<file path="src/rtl/fm_envgen_mux_if.sv">
`default_nettype none
// +----------------------------------------------------------------------------+
// | fm_envgen_mux_if : config/key/strobe bus and attenuation output stream     |
// | Rev 1.0                                                                    |
// +----------------------------------------------------------------------------+
interface fm_envgen_mux_if #(
    parameter int OP_W = 3
);
    logic            cfg_wr;
    logic [OP_W-1:0] cfg_op;
    logic [21:0]     cfg_data;
    logic            key_wr;
    logic [OP_W-1:0] key_op;
    logic            key_on;
    logic            sample_strobe;
    logic            busy;
    logic            att_valid;
    logic [OP_W-1:0] att_op;
    logic [8:0]      att_level;
    logic            overrun;

    modport master (
        output cfg_wr, cfg_op, cfg_data, key_wr, key_op, key_on, sample_strobe,
        input  busy, att_valid, att_op, att_level, overrun
    );

    modport slave (
        input  cfg_wr, cfg_op, cfg_data, key_wr, key_op, key_on, sample_strobe,
        output busy, att_valid, att_op, att_level, overrun
    );
endinterface
`default_nettype wire

</file>
<file path="src/rtl/fm_envgen_mux.sv">
`default_nettype none
// +----------------------------------------------------------------------------+
// | fm_envgen_mux : time-multiplexed ADSR envelope generator, one op per clock |
// | Rev 1.0                                                                    |
// +----------------------------------------------------------------------------+
module fm_envgen_mux #(
    parameter int NUM_OPS = 8,
    parameter int OP_W    = 3,
    parameter int CNT_W   = 15
) (
    input  wire logic      clk,
    input  wire logic      reset,
    fm_envgen_mux_if.slave bus
);
    typedef enum logic [2:0] {
        PH_IDLE    = 3'd0,
        PH_ATTACK  = 3'd1,
        PH_DECAY   = 3'd2,
        PH_SUSTAIN = 3'd3,
        PH_RELEASE = 3'd4
    } phase_t;

    typedef enum logic [0:0] {
        SW_IDLE = 1'b0,
        SW_RUN  = 1'b1
    } sweep_t;

    sweep_t              state_q, state_d;
    logic [OP_W-1:0]     idx_q, idx_d;
    logic [CNT_W-1:0]    cnt_q, cnt_d;
    logic                overrun_q, overrun_d;
    phase_t              phase_q [NUM_OPS];
    logic [8:0]          level_q [NUM_OPS];
    logic [21:0]         cfg_q   [NUM_OPS];
    logic [NUM_OPS-1:0]  pend_on_q, pend_off_q;
    logic                att_valid_q;
    logic [OP_W-1:0]     att_op_q;
    logic [8:0]          att_level_q;

    logic [14:0]         cnt15_w;
    logic [21:0]         cfg_w;
    phase_t              ph_d;
    logic [8:0]          lv_d;
    logic [8:0]          dec_w;
    logic [9:0]          sum_w;
    logic [8:0]          att_d;
    logic                cfg_ok_w, key_ok_w;

    // Rate division only looks at the low 15 counter bits.
    generate
        if (CNT_W >= 15) begin : g_cnt_trunc
            assign cnt15_w = cnt_q[14:0];
        end else begin : g_cnt_ext
            assign cnt15_w = {{(15-CNT_W){1'b0}}, cnt_q};
        end
    endgenerate

    function automatic logic rate_step(input logic [3:0] r, input logic [14:0] c);
        logic [14:0] mask;
        mask = 15'h7FFF >> r;
        return (r != 4'd0) && ((c & mask) == 15'd0);
    endfunction

    assign cfg_w    = cfg_q[idx_q];
    assign cfg_ok_w = int'(bus.cfg_op) < NUM_OPS;
    assign key_ok_w = int'(bus.key_op) < NUM_OPS;

    always_comb begin
        state_d   = state_q;
        idx_d     = idx_q;
        cnt_d     = cnt_q;
        overrun_d = overrun_q;
        case (state_q)
            SW_IDLE: begin
                if (bus.sample_strobe) begin
                    state_d = SW_RUN;
                    idx_d   = '0;
                    cnt_d   = cnt_q + 1'b1;
                end
            end
            SW_RUN: begin
                if (bus.sample_strobe) overrun_d = 1'b1;
                if (int'(idx_q) == NUM_OPS - 1) state_d = SW_IDLE;
                else                            idx_d   = idx_q + 1'b1;
            end
            default: state_d = SW_IDLE;
        endcase
    end

    // Envelope update for the operator currently selected by idx_q.
    always_comb begin
        ph_d  = phase_q[idx_q];
        lv_d  = level_q[idx_q];
        dec_w = 9'd0;
        if (pend_on_q[idx_q])                             ph_d = PH_ATTACK;
        else if (pend_off_q[idx_q] && ph_d != PH_IDLE)    ph_d = PH_RELEASE;
        case (ph_d)
            PH_ATTACK: begin
                if (cfg_w[15:12] == 4'd15) begin
                    lv_d = 9'd0;
                end else if (rate_step(cfg_w[15:12], cnt15_w)) begin
                    dec_w = (lv_d >> 3) + 9'd1;
                    lv_d  = (lv_d > dec_w) ? lv_d - dec_w : 9'd0;
                end
                if (lv_d == 9'd0) ph_d = PH_DECAY;
            end
            PH_DECAY: begin
                if (rate_step(cfg_w[11:8], cnt15_w) && lv_d != 9'd511) lv_d = lv_d + 9'd1;
                if (lv_d >= {cfg_w[7:4], 5'b0}) ph_d = PH_SUSTAIN;
            end
            PH_SUSTAIN: begin
                lv_d = level_q[idx_q];
            end
            PH_RELEASE: begin
                if (rate_step(cfg_w[3:0], cnt15_w) && lv_d != 9'd511) lv_d = lv_d + 9'd1;
                if (lv_d == 9'd511) ph_d = PH_IDLE;
            end
            default: begin
                ph_d = PH_IDLE;
                lv_d = 9'd511;
            end
        endcase
        sum_w = {1'b0, lv_d} + {2'b0, cfg_w[21:16], 2'b0};
        att_d = (sum_w > 10'd511) ? 9'd511 : sum_w[8:0];
    end

    always_ff @(posedge clk) begin
        if (!reset) begin
            state_q     <= SW_IDLE;
            idx_q       <= '0;
            cnt_q       <= '0;
            overrun_q   <= 1'b0;
            pend_on_q   <= '0;
            pend_off_q  <= '0;
            att_valid_q <= 1'b0;
            att_op_q    <= '0;
            att_level_q <= 9'd511;
            for (int i = 0; i < NUM_OPS; i++) begin
                phase_q[i] <= PH_IDLE;
                level_q[i] <= 9'd511;
                cfg_q[i]   <= '0;
            end
        end else begin
            state_q     <= state_d;
            idx_q       <= idx_d;
            cnt_q       <= cnt_d;
            overrun_q   <= overrun_d;
            att_valid_q <= (state_q == SW_RUN);
            if (state_q == SW_RUN) begin
                phase_q[idx_q]    <= ph_d;
                level_q[idx_q]    <= lv_d;
                pend_on_q[idx_q]  <= 1'b0;
                pend_off_q[idx_q] <= 1'b0;
                att_op_q          <= idx_q;
                att_level_q       <= att_d;
            end
            if (bus.cfg_wr && cfg_ok_w) cfg_q[bus.cfg_op] <= bus.cfg_data;
            // Placed after the sweep clear so a same-cycle key write survives.
            if (bus.key_wr && key_ok_w) begin
                pend_on_q[bus.key_op]  <= bus.key_on;
                pend_off_q[bus.key_op] <= !bus.key_on;
            end
        end
    end

    assign bus.busy      = (state_q == SW_RUN);
    assign bus.att_valid = att_valid_q;
    assign bus.att_op    = att_op_q;
    assign bus.att_level = att_level_q;
    assign bus.overrun   = overrun_q;
endmodule
`default_nettype wire

</file>
<file path="src/flat_wrapper.sv">
// flat-port wrapper written by rule: the top's interface ports become plain ports
module fm_envgen_mux_flat 
#(
    parameter int NUM_OPS = 8,
    parameter int OP_W    = 3,
    parameter int CNT_W   = 15
)
  (clk, reset, bus_cfg_wr, bus_cfg_op, bus_cfg_data, bus_key_wr, bus_key_op, bus_key_on, bus_sample_strobe, bus_busy, bus_att_valid, bus_att_op, bus_att_level, bus_overrun);
  fm_envgen_mux_if #(.OP_W(OP_W)) bus_i ();
  input  wire logic clk;
  input  wire logic reset;
  input wire logic [$bits(bus_i.cfg_wr)-1:0] bus_cfg_wr;
  input wire logic [$bits(bus_i.cfg_op)-1:0] bus_cfg_op;
  input wire logic [$bits(bus_i.cfg_data)-1:0] bus_cfg_data;
  input wire logic [$bits(bus_i.key_wr)-1:0] bus_key_wr;
  input wire logic [$bits(bus_i.key_op)-1:0] bus_key_op;
  input wire logic [$bits(bus_i.key_on)-1:0] bus_key_on;
  input wire logic [$bits(bus_i.sample_strobe)-1:0] bus_sample_strobe;
  output wire logic [$bits(bus_i.busy)-1:0] bus_busy;
  output wire logic [$bits(bus_i.att_valid)-1:0] bus_att_valid;
  output wire logic [$bits(bus_i.att_op)-1:0] bus_att_op;
  output wire logic [$bits(bus_i.att_level)-1:0] bus_att_level;
  output wire logic [$bits(bus_i.overrun)-1:0] bus_overrun;
  assign bus_i.cfg_wr = bus_cfg_wr;
  assign bus_i.cfg_op = bus_cfg_op;
  assign bus_i.cfg_data = bus_cfg_data;
  assign bus_i.key_wr = bus_key_wr;
  assign bus_i.key_op = bus_key_op;
  assign bus_i.key_on = bus_key_on;
  assign bus_i.sample_strobe = bus_sample_strobe;
  assign bus_busy = bus_i.busy;
  assign bus_att_valid = bus_i.att_valid;
  assign bus_att_op = bus_i.att_op;
  assign bus_att_level = bus_i.att_level;
  assign bus_overrun = bus_i.overrun;
  fm_envgen_mux #(.NUM_OPS(NUM_OPS), .OP_W(OP_W), .CNT_W(CNT_W)) u_core (.clk(clk), .reset(reset), .bus(bus_i));
endmodule
</file>
<file path="config.mk">
export PLATFORM = asap7
export DESIGN_NAME = fm_envgen_mux_flat
export DESIGN_NICKNAME = d
export VERILOG_FILES = /design/src/rtl/fm_envgen_mux_if.sv /design/src/rtl/fm_envgen_mux.sv /design/src/flat_wrapper.sv
export SDC_FILE = /design/constraint.sdc
export NUM_CORES = 1
export LEC_CHECK = 0
export BUFFER_PORTS_ARGS = -buffer_cell BUFx2_ASAP7_75t_R
export CAP_MARGIN = 25
export CORE_ASPECT_RATIO = 0.6
export CORE_MARGIN = 0.5
export CORE_UTILIZATION = 60
export CORNER = WC
export DETAILED_ROUTE_END_ITERATION = 10
export PLACE_DENSITY = 0.79
export SYNTH_ARGS = -nofsm -noshare
export SYNTH_HDL_FRONTEND = slang
export SYNTH_SLANG_ARGS = --single-unit
</file>
<file path="constraint.sdc">
# times in ps, capacitances in fF
create_clock -name clk -period 2390 [get_ports clk]
set_input_delay 478 -clock clk [delete_from_list [all_inputs] [get_ports clk]]
set_output_delay 478 -clock clk [all_outputs]
set_load 5 [all_outputs]
</file>
-- Yosys cells after proc, flatten, opt, wreduce, memory -nomap -nowiden
Memory sizes are Yosys's and may differ from the RTL's. A register that Yosys moved wholly into a read port is not among the register bits.
Index checks and enable logic that the tools add are counted.
Widths: inputs -> output; s select.
- memories: 3
- flip-flop bits (word level): 49
- RAM bits: 272
- output and inout port bits: 15
- bits of input ports: 34
- memories (memory ; words ; bits a word ; read ports ; clocked after memory_dff ; write ports ; RTL line ; source):
    u_core.cfg_q ; 8 ; 22 ; 1 ; 1 ; 8 ; fm_envgen_mux.sv:34 ; logic [21:0] cfg_q [NUM_OPS];
    u_core.level_q ; 8 ; 9 ; 1 ; 1 ; 8 ; fm_envgen_mux.sv:33 ; logic [8:0] level_q [NUM_OPS];
    u_core.phase_q ; 8 ; 3 ; 1 ; 1 ; 8 ; fm_envgen_mux.sv:32 ; phase_t phase_q [NUM_OPS];
- mux-type cells: 60
- $lt $le $gt $ge: 7
- shifts and indexed selects: 3
- bitwise gates (word level): 7
- add/subtract/negate cells: 6
- reduce and logical (&&, ||, !) cells: 23
- eq/ne operators: 10
- operator list (kind ; number):
    $mux 9 ; 10
    $mux 3 ; 17
    $mux 8 ; 6
    $and 15x15->15 ; 3
    $logic_not 15->1 ; 3
    $shr 15x4->15 const A ; 3
    $pmux 9 s4 ; 1
    $mux 22 ; 1
    $reduce_or 22->1 ; 1
    $and 8x8->8 ; 2
    $bwmux 8 ; 2
    $mux 1 ; 16
    $add 15x1->15 const B ; 1
    $pmux 3 s4 ; 1
    $reduce_bool 4->1 ; 3
    $add 9x8->10 ; 1
    $gt 10x9->1 const B ; 1
    $add 9x1->9 const B ; 1
    $eq 9x9->1 const B ; 1
    $ge 9x9->1 ; 1
    $gt 9x9->1 ; 1
    $logic_not 9->1 ; 1
    $ne 9x9->1 const B ; 1
    $reduce_or 9->1 ; 1
    21 further kinds ; 37

-- Logic depth before layout (Yosys ltp)
- depth after elaboration: 11
- gate-level depth with buffers: 23

-- Worst setup path before layout
OpenSTA, ideal clock, no wires.
- kind: reg-to-reg
- from: register with a tool-made name
- to: register u_core.att_level_q[6], in the netlist u_core.bus.att_level[6]
- arrival: 1045.6 ps
- clock period less this slack: 1075.5 ps
- cell stages (with the launch flop): 20
- slack: 1314.5 ps
- setup time: 29.9 ps
- required time: 2360.1 ps
- path buffers: 1
- path through: DFFHQNx1 > BUFx2 > OA211x2 > OR3x1 > AND2x2 > XNOR2x1 > FAx1 > INVx1 > FAx1 > XNOR2x2 > XNOR2x2 > AO32x1 > AO211x2 > INVx1 > FAx1 > MAJx2 > MAJx2 > XNOR2x2 > AND2x2 > AOI22x1
- RTL lines (element ; RTL line ; source):
    to (signal assigned) ; fm_envgen_mux.sv:155 ; att_level_q <= att_d;
    to (decl) ; fm_envgen_mux.sv:38 ; logic [8:0] att_level_q;

==> results.py <==
metrics = {
    "sta": {
        "worst_slew_margin_rel_pct": 13.4,
        "setup-violations-final": 0,
        "slew_violations": 0,
        "rsz0062_at_grt": "false",
        "post-route-worst-setup-slack_ps": 945,
        "period_needed_ps": 1445,
        "setup_tns_ps": 0,
        "period_share_pct": 60.4,
        "worst_pin_slew_ps": 277,
        "fin_skew_ps": 14.6,
        "finalHoldViolations": 0,
        "max_clock_freq_mhz": 692,
        "hold_slack_ps": 77.4,
    },
    "clock_network": {
        "cts_buffers": 18,
        "cts_buffer_depth": 3,
        "clk_latency_ps": 130,
        "clock-sinks": 323,
        "cts-root-buf": "BUFx8",
        "path_clk_slew_ps": 25,
        "cts_resized": 0,
        "cts_tree": "built",
        "cts_hold_buf": 0,
        "htree_levels": 1,
        "postCtsSetupBuffers": 0,
    },
    "power": {
        "power.density_nw_per_um2": 1090,
        "peakVddDrop_mv": 0.935,
        "power_mw": 0.298,
        "p_leak_nw": 3650,
    },
    "global_routing": {
        "grt_pass1_vias": 17547,
        "grt_max_degree": 98,
        "gr-total-overflow": 0,
        "grt_first_pass_wirelength_um": 9620,
        "grt_util_all_layers_pct": 15.3,
    },
    "worst_setup_path": {
        "crit_buf_inv": 3,
        "worstPathArrival_ps": 1542,
        "cp_cell_sequence": "BUFx6f, BUFx5, OA211x2, OR3x1, AND2x2, AO32x1, AO31x2, AND4x1, NOR3x1, OR3x1, AO211x2, INVx1, FAx1, MAJx2, MAJx2, XNOR2x2, AND2x2, AOI22x1",
        "endpoint_kind": "flip-flop",
        "slowest_stage": "DFFHQNx3",
        "required_ps": 2487,
        "rr_worst_depth": 18,
        "critical_path.top_delay_family": "simple AND/OR/NAND/NOR gates",
        "cp_max_fo": 90,
        "slowest_delay_ps": 170,
        "worstSetupPathType": "flip-flop to flip-flop",
        "startpoint_type": "flip-flop",
        "path_depth": 18,
    },
    "placement": {
        "place.detailed.hpwl_um": 4340,
        "place_congestion": 0.635,
        "placement.io_buffers": 48,
        "placed_area_um2": 266,
        "place_ws_ps": 1013,
    },
    "route": {
        "wl_m4_um": 1200,
        "drc_errors": 0,
        "drt_pre_antenna_iters": 4,
        "routedLengthm2_um": 2400,
        "drtIter0Drc": 619,
        "top_layer": "M6",
        "ant_nets": 0,
        "wl_m3_um": 2760,
        "num_vias": 20667,
        "finalWirelength_um": 6460,
        "avgRoutedWirePerCell_um": 2.72,
        "viasPerCell": 8.71,
    },
    "hold_path": {
        "min_path_cells": 1,
        "min_path_type": "flip-flop to flip-flop",
    },
    "outcome": {
        "status": "finished clean",
    },
    "final_layout": {
        "synthToLayoutAreaGrowth_pct": 1.37,
        "n_antenna_cell": 0,
        "nNetsFinal": 2248,
        "final_area_um2": 274,
        "drive_gt1_share_pct": 22.7,
    },
    "floorplanning": {
        "io_pins": 49,
        "design.core.area_um2": 443,
        "die_h_um": 17.4,
        "die_w_um": 28.4,
        "start_util_pct": 61.0,
        "fp.dieArea_um2": 495,
        "rows": 60,
    },
    "synthesis": {
        "syn_inst": 2299,
        "synthDistinctLibCells": 51,
        "synth_area_per_cell_um2": 0.117,
        "ys_warn_count": 1,
        "synth-seq-cells": 323,
        "ys.flop_type": "DFFHQNx1",
        "synthesis.area_um2": 270,
        "ys_async_sr_fraction_pct": 0,
        "yosysSeqAreaShare_pct": 34.9,
        "syn_nets": 2336,
    },
    "flow_run": {
        "maxCapViolCount": 0,
    },
}
[layout by cell type (no fill, tap or decap), types with 36 or more instances in the layout]
| cell type | Yosys | layout |
|---|---|---|
| OA211x2 | 148 | 148 |
| NOR2x1 | 37 | 37 |
| AND2x2 | 89 | 89 |
| OR3x1 | 81 | 81 |
| DFFHQNx1 | 323 | 320 |
| AND3x1 | 234 | 234 |
| AO21x1 | 318 | 318 |
| BUFx2 | 156 | 74 |
| NAND2x1 | 297 | 297 |
| INVx1 | 291 | 288 |
| OA21x2 | 42 | 42 |
| OR2x2 | 36 | 36 |
[cell type report]
type / count / area [um2]
fillers: 2295 / 169
flip-flops and latches: 323 / 94.3
well taps: 151 / 4.40
clock buffers: 29 / 7.68
multi-input cells: 1494 / 148
clock inverters: 3 / 0.277
inverters: 293 / 12.9
repair buffers: 81 / 6.23
[metrics by stage]
step	cells	util (%)
final	2374	61.8
after global routing	2374	61.8
after detailed placement	2342	60.0
after global placement	2342	60.0
after CTS	2374	61.8
after floorplan	2299	-
[power breakdown]
part           internal, mW  switching, mW
Sequential            0.131        0.00230
Clock                0.0532         0.0445
Combinational        0.0269         0.0370
[worst register-to-register path: stages (launching register included)]
cell	delay (ps)
DFFHQNx3	170
BUFx6f	114
BUFx5	200
OA211x2	114
OR3x1	34
AND2x2	52
AO32x1	48
AO31x2	37
AND4x1	138
NOR3x1	67
OR3x1	55
AO211x2	38
INVx1	82
FAx1	68
MAJx2	58
MAJx2	48
XNOR2x2	42
AND2x2	32
AOI22x1	19
[flip-flops by register name, indices dropped and copies added, names as in the netlist, 3 cells and up, named ones only]
| register | count |
|---|---|
| u_core.cfg_q | 176 |
| u_core.level_q | 72 |
| u_core.phase_q | 24 |
| u_core.cnt15_w | 14 |
| u_core.bus.att_level | 9 |
| u_core.pend_off_q | 8 |
| u_core.pend_on_q | 8 |
| u_core.bus.att_op | 3 |
| u_core.idx_q | 3 |
[cell families (layout without fill, tap and decap cells)]
logic type	count (synthesis)	in the layout	synth area share, %
flops	323	323	34.9
compound gates	626	626	24.8
buf+inv	482	406	10.3
fa+ha+maj	11	11	0.616
xor+xnor	35	35	2.09
simple gates	822	822	27.2
[path summary, 6_finish.rpt]
kind	slack, ps	end	from
min	77	u_core.bus.att_level[0]	u_core.bus.att_level[0]
max	945	u_core.bus.att_level[6]	flip-flop
min reg2reg	77	u_core.bus.att_level[0]	u_core.bus.att_level[0]
max reg2reg	945	u_core.bus.att_level[6]	flip-flop
[synthesized netlist by cell type (all sizes together), types with 4 or more instances]
master | n | area [um2]
NAND2 | 299 | 26.3
NOR3 | 9 | 1.44
OR2 | 36 | 3.15
OA31 | 6 | 1.31
OR4 | 9 | 0.919
OR3 | 81 | 7.09
OR5 | 4 | 0.467
AOI22 | 13 | 1.90
INV | 293 | 12.9
AO32 | 17 | 1.98
AO221 | 15 | 2.20
AO21 | 318 | 27.8
DFFHQN | 323 | 94.2
AND4 | 17 | 1.75
OAI21 | 14 | 1.63
XNOR2 | 32 | 5.15
OAI22 | 4 | 0.583
AND2 | 91 | 8.08
AOI221 | 9 | 1.84
OA21 | 42 | 4.29
OA211 | 148 | 17.3
NOR2 | 37 | 3.24
MAJ | 8 | 1.05
AND3 | 236 | 20.7
AOI21 | 15 | 1.75
BUF | 189 | 15.0
AOI211 | 12 | 2.10
[metal layers]
layer | up-vias | GRT usage [%]
M2 | 11096 | 41.5
M6 | 0 | 0
M1 | 7558 | -
M3 | 1887 | 27.0
M5 | 8 | 1.31
M7 | - | 0
M4 | 118 | 5.67
(Power assumes the default switching activity.)
